The PDK used here is IHP SG13G2 with a modified .lib file: the timing, capacitance and power values were changed, while the .lef, .gds and wire RC files are unchanged. All results below are for the modified .lib, and differ from what the original PDK gives.

$ cat config.mk
export PLATFORM = ihp-sg13g2
export DESIGN_NAME = carrier_lock_ctrl
export DESIGN_NICKNAME = d
export VERILOG_FILES = /design/src/rtl/carrier_lock_ctrl.sv
export SDC_FILE = /design/constraint.sdc
export NUM_CORES = 1
export LEC_CHECK = 0
export ABC_AREA = 1
export BUFFER_PORTS_ARGS = -buffer_cell sg13g2_buf_2
export CORE_MARGIN = 22
export CORE_UTILIZATION = 55
export DETAILED_ROUTE_END_ITERATION = 10
export GPL_ROUTABILITY_DRIVEN = 0
export LIB_FILES = /design/modified/sg13g2_stdcell_typ_1p20V_25C.lib
export PLACE_DENSITY = 0.77
export SYNTH_ARGS = -nofsm -noshare
export SYNTH_HDL_FRONTEND = slang
export SYNTH_SLANG_ARGS = --single-unit
$ cat constraint.sdc
create_clock -name clk -period 3.1 [get_ports clk]
set_input_delay 0.775 -clock clk [delete_from_list [all_inputs] [get_ports clk]]
set_output_delay 0.775 -clock clk [all_outputs]
set_load 0.005 [all_outputs]
$ cat src/rtl/carrier_lock_ctrl.sv
// carrier_lock_ctrl
//   Acquisition/tracking sequencer for the QAM16 carrier-recovery loop.
//   Averages |pd| from the decision-directed phase detector over windows
//   of 2**WIN_LOG2 symbols, steps the NCO sweep offset while searching,
//   picks the loop-filter gain and declares carrier lock.
//
// Ports
//   clk         in   system clock (8 MHz)
//   rst         in   asynchronous reset, active-low
//   en          in   controller enable; low forces IDLE and clears the window
//   bitsync     in   one-clk symbol strobe; pd is valid 2 clks later
//   pd          in   signed phase-detector word
//   sweep_freq  out  signed frequency offset to the NCO
//   gain_sel    out  loop-filter gain: 0 wide, 1 medium, 2 narrow
//   freeze      out  hold loop-filter integrator (IDLE, SWEEP)
//   lock        out  carrier locked
//   state       out  0 IDLE, 1 SWEEP, 2 PULL, 3 TRACK
//   err_mean    out  last window mean |pd|   (only with CLC_ERR_MON_EN)
//   err_valid   out  one-clk window strobe   (only with CLC_ERR_MON_EN)
//
// Build option
//   CLC_ERR_MON_EN : exposes the window mean and its strobe.
//
// state | meaning
// ------+-----------------------------------------------------------
// IDLE  | disabled, outputs at reset values
// SWEEP | stepping sweep_freq each window until a good window
// PULL  | medium gain, counting consecutive good windows
// TRACK | narrow gain, locked; counting consecutive bad windows

module carrier_lock_ctrl #(
    parameter int              PDW        = 34,
    parameter int              FW         = 32,
    parameter int              WIN_LOG2   = 6,
    parameter logic [PDW-1:0]  LOCK_TH    = 34'd4000000,
    parameter logic [PDW-1:0]  UNLOCK_TH  = 34'd9000000,
    parameter int              LOCK_CNT   = 4,
    parameter int              LOSS_CNT   = 3,
    parameter logic [FW-1:0]   SWEEP_STEP = 32'd20000,
    parameter logic [FW-1:0]   SWEEP_MAX  = 32'd2000000
) (
    input  logic                  clk,
    input  logic                  rst,
    input  logic                  en,
    input  logic                  bitsync,
    input  logic signed [PDW-1:0] pd,
    output logic signed [FW-1:0]  sweep_freq,
    output logic [1:0]            gain_sel,
    output logic                  freeze,
    output logic                  lock,
    output logic [1:0]            state
`ifdef CLC_ERR_MON_EN
    ,
    output logic [PDW-1:0]        err_mean,
    output logic                  err_valid
`endif
);

    localparam int AW = PDW + WIN_LOG2;
    localparam logic [3:0] LOCK_CNT_W = 4'(LOCK_CNT);
    localparam logic [3:0] LOSS_CNT_W = 4'(LOSS_CNT);

    typedef enum logic [1:0] {
        IDLE  = 2'd0,
        SWEEP = 2'd1,
        PULL  = 2'd2,
        TRACK = 2'd3
    } state_t;

    state_t state_q, state_n;
    logic signed [FW-1:0] sweep_n;
    logic [3:0] good_cnt_q, good_cnt_n;
    logic [3:0] bad_cnt_q, bad_cnt_n;
    logic [1:0] gain_n;
    logic       freeze_n;
    logic       lock_n;

    // ------------------------------------------------------------------
    // Sample strobe and window averaging
    // ------------------------------------------------------------------
    logic                bs_d1;
    logic                samp;
    logic [PDW-1:0]      pd_abs;
    logic [AW-1:0]       acc;
    logic [AW-1:0]       acc_sum;
    logic [AW-1:0]       mean_full;
    logic [WIN_LOG2-1:0] sym_cnt;
    logic                run;
    logic                win_done;
    logic                win_good;
    logic                win_bad;

    // Negating the most-negative word would wrap back to itself.
    always_comb begin
        pd_abs = pd;
        if (pd[PDW-1]) begin
            if (pd == {1'b1, {(PDW-1){1'b0}}})
                pd_abs = {1'b0, {(PDW-1){1'b1}}};
            else
                pd_abs = -pd;
        end
    end

    assign acc_sum   = acc + {{WIN_LOG2{1'b0}}, pd_abs};
    assign mean_full = acc_sum >> WIN_LOG2;
    assign run       = en && (state_q != IDLE);

    always_ff @(posedge clk or negedge rst) begin
        if (!rst) begin
            bs_d1    <= 1'b0;
            samp     <= 1'b0;
            acc      <= '0;
            sym_cnt  <= '0;
            win_done <= 1'b0;
            win_good <= 1'b0;
            win_bad  <= 1'b0;
`ifdef CLC_ERR_MON_EN
            err_mean <= '0;
`endif
        end else begin
            bs_d1    <= bitsync;
            samp     <= bs_d1;
            win_done <= 1'b0;
            if (!run) begin
                acc     <= '0;
                sym_cnt <= '0;
            end else if (samp) begin
                sym_cnt <= sym_cnt + WIN_LOG2'(1);
                if (&sym_cnt) begin
                    acc      <= '0;
                    win_done <= 1'b1;
                    win_good <= mean_full <  {{WIN_LOG2{1'b0}}, LOCK_TH};
                    win_bad  <= mean_full >= {{WIN_LOG2{1'b0}}, UNLOCK_TH};
`ifdef CLC_ERR_MON_EN
                    err_mean <= mean_full[PDW-1:0];
`endif
                end else begin
                    acc <= acc_sum;
                end
            end
        end
    end

`ifdef CLC_ERR_MON_EN
    assign err_valid = win_done;
`endif

    // ------------------------------------------------------------------
    // Sequencer
    // ------------------------------------------------------------------
    logic signed [FW:0] sw_sum;
    logic signed [FW:0] sw_lim;

    assign sw_sum = $signed({sweep_freq[FW-1], sweep_freq})
                  + $signed({SWEEP_STEP[FW-1], SWEEP_STEP});
    assign sw_lim = $signed({1'b0, SWEEP_MAX});

    always_ff @(posedge clk or negedge rst) begin
        if (!rst) begin
            state_q    <= IDLE;
            sweep_freq <= '0;
            good_cnt_q <= '0;
            bad_cnt_q  <= '0;
            gain_sel   <= 2'd0;
            freeze     <= 1'b1;
            lock       <= 1'b0;
        end else begin
            state_q    <= state_n;
            sweep_freq <= sweep_n;
            good_cnt_q <= good_cnt_n;
            bad_cnt_q  <= bad_cnt_n;
            gain_sel   <= gain_n;
            freeze     <= freeze_n;
            lock       <= lock_n;
        end
    end

    always_comb begin
        state_n    = state_q;
        sweep_n    = sweep_freq;
        good_cnt_n = good_cnt_q;
        bad_cnt_n  = bad_cnt_q;

        if (!en) begin
            state_n    = IDLE;
            sweep_n    = '0;
            good_cnt_n = '0;
            bad_cnt_n  = '0;
        end else begin
            case (state_q)
                IDLE: begin
                    state_n = SWEEP;
                end
                SWEEP: begin
                    if (win_done) begin
                        if (win_good) begin
                            state_n    = PULL;
                            good_cnt_n = 4'd1;
                        end else if (sw_sum > sw_lim) begin
                            sweep_n = FW'(0) - SWEEP_MAX;
                        end else begin
                            sweep_n = sw_sum[FW-1:0];
                        end
                    end
                end
                PULL: begin
                    if (win_done) begin
                        if (win_good) begin
                            if (good_cnt_q + 4'd1 >= LOCK_CNT_W) begin
                                state_n    = TRACK;
                                good_cnt_n = '0;
                                bad_cnt_n  = '0;
                            end else begin
                                good_cnt_n = good_cnt_q + 4'd1;
                            end
                        end else if (win_bad) begin
                            state_n    = SWEEP;
                            good_cnt_n = '0;
                        end
                    end
                end
                TRACK: begin
                    if (win_done) begin
                        if (win_bad) begin
                            if (bad_cnt_q + 4'd1 >= LOSS_CNT_W) begin
                                state_n   = SWEEP;
                                bad_cnt_n = '0;
                            end else begin
                                bad_cnt_n = bad_cnt_q + 4'd1;
                            end
                        end else begin
                            bad_cnt_n = '0;
                        end
                    end
                end
                default: state_n = IDLE;
            endcase
        end

        // Outputs are decoded from the next state so they register with it.
        gain_n   = 2'd0;
        freeze_n = 1'b1;
        lock_n   = 1'b0;
        case (state_n)
            PULL: begin
                gain_n   = 2'd1;
                freeze_n = 1'b0;
            end
            TRACK: begin
                gain_n   = 2'd2;
                freeze_n = 1'b0;
                lock_n   = 1'b1;
            end
            default: ;
        endcase
    end

    assign state = state_q;

endmodule

$ cat ihp-sg13g2_excerpts/config.mk
# Some lines of ihp-sg13g2/config.mk
# The design's config.mk overrides what is set with ?=.
export DONT_USE_CELLS += \
sg13g2_lgcp_1 \
sg13g2_sighold \
sg13g2_slgcp_1 \
sg13g2_dfrbp_2
export MIN_ROUTING_LAYER    ?= Metal2
export MAX_ROUTING_LAYER    ?= Metal5
$ cat ihp-sg13g2_excerpts/tech.lef
# Some lines of ihp-sg13g2/lef/sg13g2_tech.lef
LAYER Metal2
  TYPE ROUTING ;
  DIRECTION VERTICAL ;
  PITCH 0.48 ;
  WIDTH 0.20 ;
END Metal2
LAYER Metal3
  TYPE ROUTING ;
  DIRECTION HORIZONTAL ;
  PITCH 0.42 ;
  WIDTH 0.20 ;
END Metal3
LAYER Metal4
  TYPE ROUTING ;
  DIRECTION VERTICAL ;
  PITCH 0.48 ;
  WIDTH 0.20 ;
END Metal4
LAYER Metal5
  TYPE ROUTING ;
  DIRECTION HORIZONTAL ;
  PITCH 0.42 ;
  WIDTH 0.20 ;
END Metal5
# Some lines of ihp-sg13g2/lef/sg13g2_stdcell.lef
SITE CoreSite
  CLASS CORE ;
  SIZE 0.48 BY 3.78 ;
END CoreSite
$ cat ihp-sg13g2_excerpts/setRC.tcl
# Some lines of ihp-sg13g2/setRC.tcl
# Resistance in kohm and capacitance in pF, per um of wire. Final timing uses extracted values instead.
set_layer_rc -layer Metal2 -resistance 2.53519E-03 -capacitance 1.69121E-04
set_layer_rc -layer Metal3 -resistance 1.54329E-03 -capacitance 1.82832E-04
set_layer_rc -layer Metal4 -resistance 6.31424E-04 -capacitance 1.66454E-04
set_layer_rc -layer Metal5 -resistance 6.84051E-04 -capacitance 8.57431E-05
set_wire_rc -signal -resistance 2.07259E-03 -capacitance 1.73072E-04
set_wire_rc -clock -resistance 2.48603E-03 -capacitance 1.44812E-04
$ cat ihp-sg13g2_excerpts/modified/cells.lib
/* modified .lib (not the original values) */
/* An excerpt, not the whole library; the values are the modified ones that the flow read. It holds,
   for a selection of cell families, the type with the most instances after synthesis (run 1). Some
   cells of the worst setup path after layout (run 1) are included. Some of that path's arcs have
   their delay table, with only the index points near the path's slews and loads. The other tables
   are samples, cut to their first index points. Other cells, attributes and tables are omitted. */
/* /design/modified/sg13g2_stdcell_typ_1p20V_25C.lib (modified) */
library (sg13g2_stdcell_typ_1p20V_25C) {
  delay_model : table_lookup;
  capacitive_load_unit (1,pf);
  leakage_power_unit : "1pW";
  time_unit : "1ns";
  voltage_unit : "1V";
  nom_voltage : 1.2;
  power_lut_template (POWER_7x7ds1) {
    variable_1 : input_transition_time;
    variable_2 : total_output_net_capacitance;
  }
  lu_table_template (TIMING_DELAY_7x7ds1) {
    variable_1 : input_net_transition;
    variable_2 : total_output_net_capacitance;
  }
  power_lut_template (passive_POWER_7x1ds1) {
    variable_1 : input_transition_time;
  }
  cell (sg13g2_a21o_1) {
    area : 12.7008;
    cell_leakage_power : 253.274;
    pin (X) {
      direction : "output";
      function : "((A1*A2)+B1)";
      timing () {
        related_pin : "A1";
        timing_sense : positive_unate;
        timing_type : combinational;
        cell_rise (TIMING_DELAY_7x7ds1) {
          index_1 ("0.0186, 0.0966, 0.174");
          index_2 ("0.001, 0.0234, 0.039");
          values ( \
            "0.100153, 0.18781, 0.242387", \
            "0.144637, 0.232449, 0.286999", \
            "0.176163, 0.265367, 0.31996" \
          );
        }
      }
    }
    pin (A1) {
      direction : "input";
      capacitance : 0.00239147;
    }
    pin (A2) {
      direction : "input";
      capacitance : 0.00247046;
    }
    pin (B1) {
      direction : "input";
      capacitance : 0.00231583;
    }
  }
  cell (sg13g2_and2_1) {
    area : 9.072;
    cell_leakage_power : 149.995;
    pin (X) {
      direction : "output";
      function : "(A*B)";
      timing () {
        related_pin : "A";
        timing_sense : positive_unate;
        timing_type : combinational;
        cell_rise (TIMING_DELAY_7x7ds1) {
          index_1 ("0.0186, 0.0966");
          index_2 ("0.001, 0.0234");
          values ( \
            "0.0563529, 0.11482", \
            "0.0837141, 0.143008" \
          );
        }
      }
    }
    pin (A) {
      direction : "input";
      capacitance : 0.00264426;
    }
    pin (B) {
      direction : "input";
      capacitance : 0.00263756;
    }
  }
  cell (sg13g2_buf_1) {
    area : 7.2576;
    cell_leakage_power : 123.555;
    pin (X) {
      direction : "output";
      function : "A";
    }
    pin (A) {
      direction : "input";
      capacitance : 0.00239919;
    }
  }
  cell (sg13g2_buf_16) {
    area : 45.36;
    pin (X) {
      direction : "output";
      function : "A";
      timing () {
        related_pin : "A";
        timing_sense : positive_unate;
        timing_type : combinational;
        cell_fall (TIMING_DELAY_7x7ds1) {
          index_1 ("0.0186, 0.0966");
          index_2 ("0.001, 0.3744, 0.624");
          values ( \
            "0.0460797, 0.0945788, 0.120678", \
            "0.0731146, 0.122558, 0.148593" \
          );
        }
      }
    }
    pin (A) {
      direction : "input";
      capacitance : 0.0180729;
    }
  }
  cell (sg13g2_dfrbpq_1) {
    area : 48.9888;
    cell_leakage_power : 617.724;
    pin (Q) {
      direction : "output";
      function : "IQ";
      timing () {
        related_pin : "CLK";
        timing_sense : non_unate;
        timing_type : rising_edge;
        cell_rise (TIMING_DELAY_7x7ds1) {
          index_1 ("0.0186, 0.0966, 0.174");
          index_2 ("0.001, 0.0234");
          values ( \
            "0.189138, 0.268083", \
            "0.234598, 0.314239", \
            "0.265658, 0.345152" \
          );
        }
      }
    }
    pin (CLK) {
      direction : "input";
      capacitance : 0.00240962;
      internal_power () {
        rise_power (passive_POWER_7x1ds1) {
          index_1 ("0.0186, 0.0966, 0.174");
          values ( \
            "0.00905838, 0.00874161, 0.00876326" \
          );
        }
      }
    }
    pin (D) {
      direction : "input";
      capacitance : 0.00123507;
    }
    pin (RESET_B) {
      direction : "input";
      capacitance : 0.00442539;
    }
    ff (IQ,IQN) {
      clear : "RESET_B'";
      clocked_on : "CLK";
      next_state : "D";
    }
  }
  cell (sg13g2_inv_1) {
    area : 5.4432;
    cell_leakage_power : 100.175;
    pin (Y) {
      direction : "output";
      function : "!(A)";
    }
    pin (A) {
      direction : "input";
      capacitance : 0.00349829;
    }
  }
  cell (sg13g2_inv_2) {
    area : 7.2576;
    pin (Y) {
      direction : "output";
      function : "!(A)";
      timing () {
        related_pin : "A";
        timing_sense : negative_unate;
        timing_type : combinational;
        cell_rise (TIMING_DELAY_7x7ds1) {
          index_1 ("0.0186, 0.0966, 0.174");
          index_2 ("0.001, 0.0468, 0.078");
          values ( \
            "0.0184183, 0.0868312, 0.131375", \
            "0.0346734, 0.130517, 0.176848", \
            "0.0425663, 0.164908, 0.216799" \
          );
        }
      }
    }
    pin (A) {
      direction : "input";
      capacitance : 0.00692335;
    }
  }
  cell (sg13g2_nand2_1) {
    area : 7.2576;
    cell_leakage_power : 66.6214;
    pin (Y) {
      direction : "output";
      function : "!(A*B)";
      timing () {
        related_pin : "A";
        timing_sense : negative_unate;
        timing_type : combinational;
        cell_rise (TIMING_DELAY_7x7ds1) {
          index_1 ("0.0186, 0.0966, 0.174");
          index_2 ("0.001, 0.0234");
          values ( \
            "0.0161298, 0.0616708", \
            "0.031031, 0.0919542", \
            "0.0384673, 0.115949" \
          );
        }
      }
      internal_power () {
        related_pin : "B";
        rise_power (POWER_7x7ds1) {
          index_1 ("0.0186, 0.0966");
          index_2 ("0.001, 0.0234");
          values ( \
            "0.00195651, 0.00210449", \
            "0.0018035, 0.00196796" \
          );
        }
      }
    }
    pin (A) {
      direction : "input";
      capacitance : 0.00297251;
    }
    pin (B) {
      direction : "input";
      capacitance : 0.00306746;
    }
  }
  cell (sg13g2_nand2_2) {
    area : 10.8864;
    pin (Y) {
      direction : "output";
      function : "!(A*B)";
      timing () {
        related_pin : "A";
        timing_sense : negative_unate;
        timing_type : combinational;
        cell_fall (TIMING_DELAY_7x7ds1) {
          index_1 ("0.0186, 0.0966");
          index_2 ("0.001, 0.0468");
          values ( \
            "0.0197089, 0.0912258", \
            "0.0345516, 0.120618" \
          );
        }
      }
    }
    pin (A) {
      direction : "input";
      capacitance : 0.00575937;
    }
    pin (B) {
      direction : "input";
      capacitance : 0.00588452;
    }
  }
  cell (sg13g2_nand4_1) {
    area : 10.8864;
    pin (Y) {
      direction : "output";
      function : "!(A*B*C*D)";
      timing () {
        related_pin : "A";
        timing_sense : negative_unate;
        timing_type : combinational;
        cell_fall (TIMING_DELAY_7x7ds1) {
          index_1 ("0.0186, 0.0966");
          index_2 ("0.001, 0.0234");
          values ( \
            "0.040571, 0.167709", \
            "0.0591315, 0.191346" \
          );
        }
      }
    }
    pin (A) {
      direction : "input";
      capacitance : 0.00295716;
    }
    pin (B) {
      direction : "input";
      capacitance : 0.00310065;
    }
    pin (C) {
      direction : "input";
      capacitance : 0.00311994;
    }
    pin (D) {
      direction : "input";
      capacitance : 0.00308932;
    }
  }
  cell (sg13g2_nor2_1) {
    area : 7.2576;
    cell_leakage_power : 117.751;
    pin (Y) {
      direction : "output";
      function : "!(A+B)";
      timing () {
        related_pin : "A";
        timing_sense : negative_unate;
        timing_type : combinational;
        cell_rise (TIMING_DELAY_7x7ds1) {
          index_1 ("0.0186, 0.0966");
          index_2 ("0.001, 0.0234");
          values ( \
            "0.0536933, 0.221334", \
            "0.0839816, 0.261171" \
          );
        }
      }
    }
    pin (A) {
      direction : "input";
      capacitance : 0.00367922;
    }
    pin (B) {
      direction : "input";
      capacitance : 0.00353206;
    }
  }
  cell (sg13g2_o21ai_1) {
    area : 9.072;
    cell_leakage_power : 182.362;
    pin (Y) {
      direction : "output";
      function : "!((A1+A2)*B1)";
      timing () {
        related_pin : "A1";
        timing_sense : negative_unate;
        timing_type : combinational;
        cell_rise (TIMING_DELAY_7x7ds1) {
          index_1 ("0.0186, 0.0966");
          index_2 ("0.001, 0.0234");
          values ( \
            "0.0461206, 0.154303", \
            "0.0657903, 0.176662" \
          );
        }
      }
      internal_power () {
        related_pin : "B1";
        rise_power (POWER_7x7ds1) {
          index_1 ("0.0186, 0.0966");
          index_2 ("0.001, 0.0234");
          values ( \
            "0.00193328, 0.00251954", \
            "0.0017582, 0.0022501" \
          );
        }
      }
    }
    pin (A1) {
      direction : "input";
      capacitance : 0.00296696;
    }
    pin (A2) {
      direction : "input";
      capacitance : 0.00293973;
    }
    pin (B1) {
      direction : "input";
      capacitance : 0.00282447;
    }
  }
  cell (sg13g2_or2_1) {
    area : 9.072;
    cell_leakage_power : 111.448;
    pin (X) {
      direction : "output";
      function : "(A+B)";
      timing () {
        related_pin : "A";
        timing_sense : positive_unate;
        timing_type : combinational;
        cell_rise (TIMING_DELAY_7x7ds1) {
          index_1 ("0.0186, 0.0966");
          index_2 ("0.001, 0.0234");
          values ( \
            "0.0450934, 0.0978728", \
            "0.0748243, 0.128022" \
          );
        }
      }
    }
    pin (A) {
      direction : "input";
      capacitance : 0.00224656;
    }
    pin (B) {
      direction : "input";
      capacitance : 0.00209038;
    }
  }
  cell (sg13g2_tielo) {
    area : 7.2576;
    cell_leakage_power : 57.848;
    pin (L_LO) {
      direction : "output";
      function : "0";
    }
  }
  cell (sg13g2_xnor2_1) {
    area : 14.5152;
    cell_leakage_power : 309.68;
    pin (Y) {
      direction : "output";
      function : "!(A^B)";
      timing () {
        related_pin : "A";
        timing_sense : non_unate;
        timing_type : combinational;
        cell_rise (TIMING_DELAY_7x7ds1) {
          index_1 ("0.0186, 0.0966");
          index_2 ("0.001, 0.0234");
          values ( \
            "0.042429, 0.145404", \
            "0.0639115, 0.170495" \
          );
        }
      }
    }
    pin (A) {
      direction : "input";
      capacitance : 0.00545314;
    }
    pin (B) {
      direction : "input";
      capacitance : 0.00493566;
    }
  }
}
# results with the modified .lib
-- The excerpt's cells in the synthesized netlist (run 1)
- cells by type (cell type ; number ; total area (sq um)):
    nand2_1 ; 251 ; 1821.7
    inv_1 ; 225 ; 1224.7
    o21ai_1 ; 139 ; 1261.0
    dfrbpq_1 ; 87 ; 4262.0
    xnor2_1 ; 65 ; 943.5
    nand2_2 ; 36 ; 391.9
    nand4_1 ; 29 ; 315.7
    buf_1 ; 28 ; 203.2
    a21o_1 ; 23 ; 292.1
    or2_1 ; 17 ; 154.2
    and2_1 ; 15 ; 136.1
    nor2_1 ; 13 ; 94.3
    inv_2 ; 10 ; 72.6
    tielo ; 1 ; 7.3
    other types (11) ; 135 ; 1317.2
    total ; 1074 ; 12497.5

-- Slew, load and delay along the final worst setup path (run 1)
Loads are pin plus wire capacitance. Wire resistance can move a delay away from a plain table lookup.
- kind: input-to-reg
- input arrival: 0.7750 ns
- arcs (cell type ; timing arc ; edge in and out ; input wire delay (ns) ; input transition (ns) ; fanout ; output load (pF) ; cell delay (ns)):
    buf_16 ; A -> X ; fall -> fall ; 0.0005 ; 0.0010 ; 2 ; 0.0342 ; 0.0442
    inv_8 ; A -> Y ; fall -> rise ; 0.0002 ; 0.0157 ; 2 ; 0.0092 ; 0.0193
    nand3_1 ; C -> Y ; rise -> fall ; 0.0001 ; 0.0124 ; 2 ; 0.0139 ; 0.0941
    inv_2 ; A -> Y ; fall -> rise ; 0.0002 ; 0.0939 ; 2 ; 0.0133 ; 0.0595
    nand4_1 ; A -> Y ; rise -> fall ; 0.0002 ; 0.0473 ; 2 ; 0.0114 ; 0.1070
    inv_2 ; A -> Y ; fall -> rise ; 0.0001 ; 0.1108 ; 2 ; 0.0114 ; 0.0589
    nand4_1 ; A -> Y ; rise -> fall ; 0.0002 ; 0.0463 ; 2 ; 0.0151 ; 0.1284
    inv_2 ; A -> Y ; fall -> rise ; 0.0001 ; 0.1382 ; 2 ; 0.0081 ; 0.0560
    nand4_1 ; A -> Y ; rise -> fall ; 0.0001 ; 0.0443 ; 2 ; 0.0175 ; 0.1416
    inv_2 ; A -> Y ; fall -> rise ; 0.0003 ; 0.1558 ; 2 ; 0.0138 ; 0.0729
    nand4_1 ; A -> Y ; rise -> fall ; 0.0002 ; 0.0581 ; 2 ; 0.0126 ; 0.1172
    inv_2 ; A -> Y ; fall -> rise ; 0.0002 ; 0.1205 ; 2 ; 0.0109 ; 0.0595
    (+27 left out) ; - ; - ; - ; - ; - ; - ; -
    xnor2_1 ; A -> Y ; rise -> rise ; 0.0000 ; 0.0272 ; 3 ; 0.0133 ; 0.1017
    nand2_1 ; A -> Y ; rise -> fall ; 0.0001 ; 0.1062 ; 1 ; 0.0044 ; 0.0511
    nand2_1 ; A -> Y ; fall -> rise ; 0.0000 ; 0.0365 ; 1 ; 0.0069 ; 0.0325
    nand2_1 ; A -> Y ; rise -> fall ; 0.0001 ; 0.0323 ; 1 ; 0.0077 ; 0.0450
    nand2_1 ; A -> Y ; fall -> rise ; 0.0001 ; 0.0439 ; 1 ; 0.0071 ; 0.0347
    nand2_2 ; A -> Y ; rise -> fall ; 0.0000 ; 0.0333 ; 1 ; 0.0095 ; 0.0362
    o21ai_1 ; A1 -> Y ; fall -> rise ; 0.0002 ; 0.0331 ; 1 ; 0.0050 ; 0.0692
    nand3_1 ; B -> Y ; rise -> fall ; 0.0000 ; 0.0608 ; 1 ; 0.0092 ; 0.0842
    nand2_1 ; A -> Y ; fall -> rise ; 0.0001 ; 0.0704 ; 1 ; 0.0070 ; 0.0409
    nand2_2 ; A -> Y ; rise -> fall ; 0.0001 ; 0.0330 ; 1 ; 0.0057 ; 0.0300
    o21ai_1 ; A1 -> Y ; fall -> rise ; 0.0001 ; 0.0436 ; 1 ; 0.0038 ; 0.0658
    inv_1 ; A -> Y ; rise -> fall ; 0.0000 ; 0.0548 ; 1 ; 0.0014 ; 0.0311
- arrival: 3.7596 ns
- required time: 3.1762 ns
- slack: -0.5834 ns

# results with the modified .lib
==> results of run 1 <==
==> layout make-up <==
| cell class | instances | share of cell area |
|---|---|---|
| multi-input combinational | 715 | 0.399 |
| inverter | 237 | 0.0805 |
| sequential | 87 | 0.254 |
| clock buffer | 26 | 0.0486 |
| tie | 5 | 0.00216 |
| timing repair buffer | 448 | 0.215 |
==> flip-flops by register name, indices dropped and copies added (netlist names) <==
name / cells
good_cnt_q: 2
win_done: 1
bs_d1: 1
sweep_freq: 27
freeze: 1
samp: 1
acc: 40
bad_cnt_q: 2
state: 2
sym_cnt: 6
win_bad: 1
gain_sel: 2
win_good: 1
==> routing by layer <==
metal / GRT usage / up-vias
Metal1: - / 4260
Metal2: 0.291 / 3640
Metal3: 0.144 / 412
Metal4: 0.0166 / 4
Metal5: 0 / -
==> through the flow <==
stage / instance area [um^2] / setup slack [ns]
finish: 16800 / -0.583
global route: 16800 / -0.807
CTS: 16500 / -0.205
detailed placement: 14800 / -0.458
global placement: 14800 / -0.399
floorplan: 12500 / -0.222
==> worst max-delay path, delay by kind of cell <==
family | cells | cell delay, ns
AO/OA/AOI/OAI | 3 | 0.26
buffers and inverters | 14 | 0.76
XOR/XNOR | 1 | 0.10
AND/OR/NAND/NOR | 33 | 1.87
==> how the worst min path moves through the flow <==
stage | from | to | slack [ns]
CTS | bs_d1 | samp | 0.24
global route | bs_d1 | samp | 0.22
finish | bs_d1 | samp | 0.23
global placement | bs_d1 | samp | 0.23
floorplan | bs_d1 | samp | 0.22
detailed placement | bs_d1 | samp | 0.23
==> cell usage in the layout (no fill, tap or decap), drive strengths merged <==
cell type    n
nor2        13
inv        237
dfrbpq      87
a21o        23
buf        474
and2        15
xnor2       65
xor2         7
nand2      287
nand4       29
nand2b      27
nand3       80
nand3b       3
or2         17
o21ai      139
a21oi        4
nor3         4
tielo        5
a22oi        2
==> what timing repair did <==
action,4_1_cts,5_1_grt
gates cloned,0,0
setup buffers,117,40
setup endpoints to repair,15,59
pin swaps,9,33
resized for setup,13,59
hold buffers,0,0
==> power by group through the flow <==
| stage | Combinational (mW) | Sequential (mW) | Clock, mW |
|---|---|---|---|
| global placement | 0.505 | 1.30 | 0 |
| detailed placement | 0.514 | 1.30 | 0 |
| finish | 0.628 | 1.29 | 1.50 |
| CTS | 0.574 | 1.29 | 1.50 |
| global route | 0.687 | 1.29 | 1.55 |
| floorplan | 0.287 | 1.29 | 0 |
==> cells by family (layout without fill, tap and decap cells) <==
logic type,Yosys count,in the layout,synth area share
other,1,5,0.000581
buffers and inverters,271,711,0.129
and+or+nand+nor,475,475,0.317
DFF,87,87,0.341
AOI/OAI and AO/OA,168,168,0.129
xor gates and xnor gates,72,72,0.0836
==> metrics.cfg, run 1 <==
[clock_tree]
path_clk_slew_ns=0.02
cts_made_buffers=17
htree_levels=4
ctsLongestPathBuffers=2
cts-root-buf=buf_8
clk_latency_ns=0.22
cts_tree=built
cts.sinks=87

[timing]
period_share=1.19
fin_setup_tns_ns=-8.82
worst_pin_slew_ns=0.305
period_minus_slack_ns=3.68
hold_viol_final=0
whs_ns=0.227
skew_ns=0.00794
setup_violations=28
rsz0062_at_grt=true
drv_fanout=1
slew_headroom=0.878
fmax_mhz=271
setup_ws_ns=-0.583
maxSlewViolCount=0

[cells_and_area]
fin_cells=1518
regArea_um2=4260
diodes=0
drive_gt1_frac=0.132
multi_input_area_um2=6700
fin_util=0.757
fill_cells=974
syn2layout_area_growth_pct=34.2
nets=1549

[critical_path]
path_common_cell=nand2_2
rrSetupSlack_ns=0.26
cp_data_required_time_ns=3.18
r2r_end=sweep_freq[28]
rr_worst_depth=28
start_kind=primary input
crit_end=win_bad
rr_startpoint=sweep_freq[5]
critPathCaptureType=flip-flop
crit_slowest_cell=nand4_1
critical_path.max_fanout=6
max_stage_delay_ns=0.14
worstSetupPathType=in2reg
critPathArrivalTime_ns=3.76
crit_start=pd[1]

[yosys]
synthTopCellsByArea=dfrbpq_1, nand2_1, o21ai_1, inv_1, xnor2_1
synth_area_um2=12500
syn_avg_cell_area_um2=11.6
ys_types=25
synth_top_area_cell=dfrbpq_1
synthFlopType=dfrbpq_1
ys_ff_latch=87
ys.warnings.count=1
synth_top_area_share=0.341
synthTopCellsByCount=nand2_1, inv_1, o21ai_1
yosysMostFrequentCell=nand2_1
ys_seq_area_frac=0.341
synth_cells=1074

[pwr]
sw_frac_of_total=0.208
p_leak_nw=501
peakVddDrop_v=0.0114
power_density_nw_per_um2=204
p_total_mw=3.42
p_switching_uw=710
pwr-share-clk=0.438
internal_power_mw=2.70
p_seq_frac=0.378
p_comb_frac=0.184

[routing]
top_layer_used=Metal5
via_per_inst=5.48
metal2_length_mm=16.4
vias=8316
routed_wl_mm=31.0
wl_metal4_mm=2.89
first_pass_iters=5
dr.first_iter.drc_count=514
drc=0
dr_wl_metal3_mm=11.8
ant_nets=0
wire_per_inst_um=20.5

[placement]
place_inst=1371
dp_hpwl_mm=20.4
io_buffers=70

[flow_run]
drv_cap=0

[global_route]
grt_pass1_vias=8011
track_usage=0.108
grt_max_degree=17
grt_antenna_before_repair=0
grt_overflow=0
grt_pass1_wl_mm=48.8

[floorplanning]
die_w_um=195
taps=0
dieHeight_um=195
start_util=0.564
die_area_um2=37900
core-area_um2=22100
io_pins=76
row_count=39

[min_path]
hp-class=reg2reg
hold_depth=0

[run_status]
violations=fanout limit, setup timing
outcome=complete, but fails checks

(Power assumes the default switching activity.)
==> run 2, diff against run 1 <==
--- a/config.mk
+++ b/config.mk
@@ -8,11 +8,11 @@
 export ABC_AREA = 1
 export BUFFER_PORTS_ARGS = -buffer_cell sg13g2_buf_2
 export CORE_MARGIN = 22
-export CORE_UTILIZATION = 55
+export CORE_UTILIZATION = 60
 export DETAILED_ROUTE_END_ITERATION = 10
 export GPL_ROUTABILITY_DRIVEN = 0
 export LIB_FILES = /design/modified/sg13g2_stdcell_typ_1p20V_25C.lib
-export PLACE_DENSITY = 0.77
+export PLACE_DENSITY = 0.8
 export SYNTH_ARGS = -nofsm -noshare
 export SYNTH_HDL_FRONTEND = slang
 export SYNTH_SLANG_ARGS = --single-unit
==> constraint.sdc (replaced) <==
create_clock -name clk -period 4 [get_ports clk]
set_input_delay 1 -clock clk [delete_from_list [all_inputs] [get_ports clk]]
set_output_delay 1 -clock clk [all_outputs]
set_load 0.005 [all_outputs]
# results with the modified .lib
==> run 2 against run 1 <==
The flow finishes with violations (fanout limit). Cell area down 16%. Sequential cell count is the same. Register-to-register slack better by 0.68 ns. Combinational power decreased by 51%. Global-route usage is 1.8 points lower. Sequential share of layout area grew 4.8 points. Routed wire length down 24%. Power is 28% lower. Non-clock buffer count is 319 lower. Clock skew is 0.0063 ns higher. Critical path depth is 2 lower. Sequential power decreased by 22%. Critical path type unchanged. Largest cell class unchanged.
==> metrics.cfg, run 2 (same netlist as run 1, synthesis figures left out) <==
[routing]
via_per_inst=5.63  ; +2.7%
drc=0  ; unchanged
dr.first_iter.drc_count=317  ; -38%
routed_wl_mm=23.5  ; -24%
ant_nets=0  ; unchanged
wire_per_inst_um=19.6  ; -4.2%
vias=6747  ; -19%
first_pass_iters=5  ; unchanged

[pwr]
sw_frac_of_total=0.196  ; -0.0123
internal_power_mw=1.98  ; -27%
peakVddDrop_v=0.00533  ; -53%
p_seq_frac=0.407  ; +0.029
pwr-share-clk=0.468  ; +0.030
p_leak_nw=525  ; +4.9%
p_switching_uw=481  ; -32%
power_density_nw_per_um2=174  ; -14%
p_comb_frac=0.125  ; -0.059

[clock_tree]
cts-root-buf=buf_8
ctsLongestPathBuffers=2  ; unchanged
cts_tree=built
cts.sinks=87  ; unchanged
cts_made_buffers=17  ; unchanged
path_clk_slew_ns=0.02  ; about the same
clk_latency_ns=0.22  ; about the same
htree_levels=4  ; unchanged

[global_route]
grt_pass1_vias=6676  ; -17%
grt_overflow=0  ; unchanged
track_usage=0.0903  ; -0.0177
grt_max_degree=17  ; unchanged
grt_antenna_before_repair=0  ; unchanged
grt_pass1_wl_mm=38.8  ; -20%

[floorplanning]
die_area_um2=35500  ; -6.5%
dieHeight_um=188  ; -3.3%
row_count=38  ; -2.6%
core-area_um2=20700  ; -6.6%
taps=0  ; unchanged
die_w_um=188  ; -3.3%
start_util=0.604  ; +0.0399
io_pins=76  ; unchanged

[timing]
skew_ns=0.0142  ; +0.00629 ns
period_minus_slack_ns=3.72
worst_pin_slew_ns=0.377  ; +0.0724 ns
fmax_mhz=269
drv_fanout=1  ; unchanged
period_share=0.929
slew_headroom=0.850  ; -0.0289
hold_viol_final=0  ; unchanged
setup_violations=0  ; -100%
maxSlewViolCount=0  ; unchanged
setup_ws_ns=0.285  ; +0.868 ns

[placement]
place_inst=1164  ; -15%
io_buffers=70  ; unchanged
dp_hpwl_mm=18.8  ; -7.7%
pre_cts_slack_ns=-0.0204  ; +0.437 ns

[critical_path]
path_common_cell=nand2_2
rrSetupSlack_ns=0.94  ; +0.68 ns
critical_path.max_fanout=7  ; +1
rr_worst_depth=29  ; +3.6%
worstSetupPathType=in2reg
rr_startpoint=sweep_freq[5]
max_stage_delay_ns=0.12  ; -0.02 ns
cp_data_required_time_ns=4.07  ; +0.89 ns
critPathArrivalTime_ns=3.79  ; +0.03 ns
crit_start=pd[1]
crit_end=win_bad
crit_slowest_cell=xnor2_1
start_kind=primary input
critPathCaptureType=flip-flop
r2r_end=sweep_freq[17]

[run_status]
violations=fanout limit
outcome=complete, but fails checks

[cells_and_area]
largest_register_ffs=40  ; unchanged
final_cell_mix=nand2_1, inv_1, o21ai_1
nets=1230  ; -21%
final_common_cell=nand2_1
syn2layout_area_growth_pct=12.9
diodes=0  ; unchanged
fin_cells=1199  ; -21%
largestRegisters=acc (40), sweep_freq (27), sym_cnt (6)
drive_gt1_frac=0.115  ; -0.0167
regMostFlops=acc

[min_path]
hold_depth=0  ; unchanged
hp-class=reg2reg

[flow_run]
drv_cap=0  ; unchanged

## run 2: area by class of cell
cell class                      instances  area, um^2
Fill cell                            1069        6570
Sequential cell                        87        4260
Timing Repair Buffer                  129        1070
Inverter                              237        1320
Clock buffer                           26         815
Tie cell                                5        36.3
Multi-Input combinational cell        715        6620
## run 2: power by group through the flow
stage / logic (mW) / registers (mW) / clock network, mW
3_3_place_gp: 0.295 / 1.01 / 0
5_1_grt: 0.347 / 1.00 / 1.20
4_1_cts: 0.304 / 1.00 / 1.16
2_1_floorplan: 0.222 / 1.00 / 0
6_report: 0.308 / 1.00 / 1.15
3_5_place_dp: 0.301 / 1.01 / 0
## run 2: critical path: cells and delay by family
| family | cells | cell delay (ns) |
|---|---|---|
| XOR/XNOR | 1 | 0.12 |
| AND/OR/NAND/NOR | 33 | 1.86 |
| buffers and inverters | 13 | 0.64 |
| AO/OA/AOI/OAI | 2 | 0.16 |
## run 2: how the worst min path moves through the flow
stage,from,endpoint,slack (ns)
floorplan,bs_d1,samp,0.22
global placement,bs_d1,samp,0.22
detailed placement,bs_d1,samp,0.22
CTS,bs_d1,samp,0.23
global route,bs_d1,samp,0.24
finish,bs_d1,samp,0.23
## run 2: per-layer routing
layer | global-route usage | routed length [um] | vias to the layer above
Metal1 | - | - | 3615
Metal2 | 0.224 | 12400 | 2954
Metal3 | 0.145 | 10200 | 174
Metal4 | 0.00138 | 833 | 4
Metal5 | 0 | 32 | -
## run 2: stage by stage
stage                      util  TNS, ns  area [um^2]  hold WS, ns  power (mW)
after detailed placement  0.640  -0.0204        13200        0.223        1.31
after CTS                 0.679        0        14000        0.230        2.46
after global placement    0.640        0        13200        0.224        1.30
final                     0.682        0        14100        0.230        2.46
after global routing      0.682  -0.0144        14100        0.244        2.55
after floorplan               -        0        12500        0.223        1.23
## run 2: repair_timing
item / CTS / global route
hold buffers: 0 / 0
endpoints found under the setup margin: 0 / 2
gates resized for setup: 0 / 2
setup buffers: 0 / 9
==> run 3, diff against run 2 <==
==> constraint.sdc (replaced) <==
create_clock -name clk -period 3.7 [get_ports clk]
set_input_delay 0.925 -clock clk [delete_from_list [all_inputs] [get_ports clk]]
set_output_delay 0.925 -clock clk [all_outputs]
set_load 0.005 [all_outputs]
# results with the modified .lib
==> run 3 against run 2 <==
The run still ends with fanout limit unresolved. Sequential cell count stayed put. Worst setup slack got worse by 0.25 ns. Sequential power up 8%. First-iteration DRC count is 28% higher. Register-to-register slack got worse by 0.37 ns. Worst hold slack better by 0.00093 ns. Non-clock buffer count is 65 higher. Sequential share of layout area fell by 1.3 points.
==> metrics.cfg, run 3 (same netlist as run 1, synthesis figures left out) <==
[critical_path]
crit_slowest_cell=nand4_1
critical_path.max_fanout=7  ; unchanged
path_common_cell=buf_1
rr_startpoint=sweep_freq[6]
critPathArrivalTime_ns=3.73  ; -0.06 ns
start_kind=primary input
cp_data_required_time_ns=3.77  ; -0.30 ns
crit_end=win_bad
crit_start=pd[2]
rr_worst_depth=29  ; unchanged
max_stage_delay_ns=0.12  ; about the same
worstSetupPathType=in2reg
r2r_end=sweep_freq[18]
rrSetupSlack_ns=0.57  ; -0.37 ns
critPathCaptureType=flip-flop

[timing]
drv_fanout=1  ; unchanged
maxSlewViolCount=0  ; unchanged
setup_violations=0  ; unchanged
hold_viol_final=0  ; unchanged
period_minus_slack_ns=3.67
skew_ns=0.0161  ; +0.00189 ns
worst_pin_slew_ns=0.358  ; -0.0186 ns
slew_headroom=0.857  ; +0.00743
fin_setup_tns_ns=0  ; unchanged
setup_ws_ns=0.0311  ; -0.254 ns
period_share=0.992
fmax_mhz=273
whs_ns=0.231  ; +0.000925 ns
rsz0062_at_grt=true

[clock_tree]
hold_buffers=0  ; unchanged
cts_made_buffers=17  ; unchanged
clk_latency_ns=0.22  ; about the same
htree_levels=4  ; unchanged
cts-root-buf=buf_8
cts_tree=built
path_clk_slew_ns=0.02  ; about the same
cts.sinks=87  ; unchanged
ctsLongestPathBuffers=2  ; unchanged

[cells_and_area]
final_cell_mix=nand2_1, inv_1, o21ai_1
nets=1295  ; +5.3%
drive_gt1_frac=0.116  ; +0.00120
fill_cells=1030  ; -3.6%
final_common_cell=nand2_1
largestRegisters=acc (40), sweep_freq (27), sym_cnt (6)
regMostFlops=acc
syn2layout_area_growth_pct=17.8
fin_cells=1264  ; +5.4%
largest_register_ffs=40  ; unchanged
diodes=0  ; unchanged

[global_route]
grt_util_metal4=0.00101  ; -0.000377
grt_use_metal3=0.140  ; -0.00510
grt_overflow=0  ; unchanged
grt_antenna_before_repair=0  ; unchanged
track_usage=0.0884  ; -0.00183
grt-busiest-layer=Metal2
use_metal2=0.222  ; -0.00138
grt_max_degree=17  ; unchanged
grt_pass1_wl_mm=38.4  ; -1.0%
grt_pass1_vias=6724  ; +0.72%

[run_status]
violations=fanout limit
outcome=complete, but fails checks

[routing]
dr.first_iter.drc_count=405  ; +28%
drc=0  ; unchanged
ant_nets=0  ; unchanged
first_pass_iters=4  ; -1
vias=7068  ; +4.8%
wire_per_inst_um=19.3  ; -1.5%
via_per_inst=5.59  ; -0.63%
routed_wl_mm=24.4  ; +3.9%

[floorplanning]
die_w_um=188  ; unchanged
dieHeight_um=188  ; unchanged
core-area_um2=20700  ; unchanged
row_count=38  ; unchanged
io_pins=76  ; unchanged
start_util=0.604  ; unchanged
die_area_um2=35500  ; unchanged
taps=0  ; unchanged

[pwr]
power_density_nw_per_um2=182  ; +4.6%
p_leak_nw=500  ; -4.8%
peakVddDrop_v=0.0219  ; +310%
sw_frac_of_total=0.196  ; +0.000440
p_comb_frac=0.134  ; +0.009
p_switching_uw=526  ; +9.4%
internal_power_mw=2.16  ; +9.1%
p_seq_frac=0.403  ; -0.004
pwr-share-clk=0.463  ; -0.005

[flow_run]
drv_cap=0  ; unchanged

[placement]
place_inst=1184  ; +1.7%
io_buffers=70  ; unchanged
pre_cts_slack_ns=-0.120  ; -0.0991 ns
dp_hpwl_mm=18.6  ; -1.3%

[min_path]
hp-class=reg2reg
hold_depth=0  ; unchanged

[run 3: cell types whose count changed in the layout (fill, tap and decap cells not counted), sizes merged]
cell / delta
buf: +65
[run 3: layer usage]
metal	wire length [um]	up-vias
Metal4	972	4
Metal1	-	3758
Metal5	48	-
Metal2	13100	3100
Metal3	10300	206
[run 3: through the flow]
step	util	cell area, um^2	power [mW]
3_5_place_dp	0.647	13400	1.42
2_1_floorplan	-	12500	1.32
4_1_cts	0.686	14200	2.67
5_1_grt	0.712	14700	2.78
6_report	0.712	14700	2.69
3_3_place_gp	0.647	13400	1.41
[run 3: timing repair]
item                                    CTS  global route
endpoints found under the setup margin    0             4
setup buffers                             0            54
resized for setup                         0            18
hold endpoints to repair                  0             0
[run 3: critical path: cells and delay by family]
family	cells	cell delay, ns
xor+xnor	1	0.09
compound gates	2	0.14
buf+inv	28	1.29
simple gates	22	1.28
[run 3: layout make-up]
cell class,instances,area (um^2),area share
multi-input cells,715,6640,0.451
flip-flops and latches,87,4260,0.289
repair buffers,194,1640,0.111
inverters,237,1340,0.0909
clock buffers,26,815,0.0553
tie cells,5,36.3,0.00246
[run 3: power groups by stage]
stage | logic [mW] | registers, mW | clock network, mW
6_report | 0.360 | 1.08 | 1.24
5_1_grt | 0.401 | 1.08 | 1.29
4_1_cts | 0.335 | 1.08 | 1.26
3_5_place_dp | 0.332 | 1.09 | 0
3_3_place_gp | 0.327 | 1.09 | 0
2_1_floorplan | 0.240 | 1.08 | 0
[run 3: worst min path at each step]
stage	startpoint	endpoint	slack, ns
2_1_floorplan	bs_d1	samp	0.22
6_report	bs_d1	samp	0.23
4_1_cts	bs_d1	samp	0.23
3_3_place_gp	bs_d1	samp	0.22
3_5_place_dp	bs_d1	samp	0.23
5_1_grt	bs_d1	samp	0.24
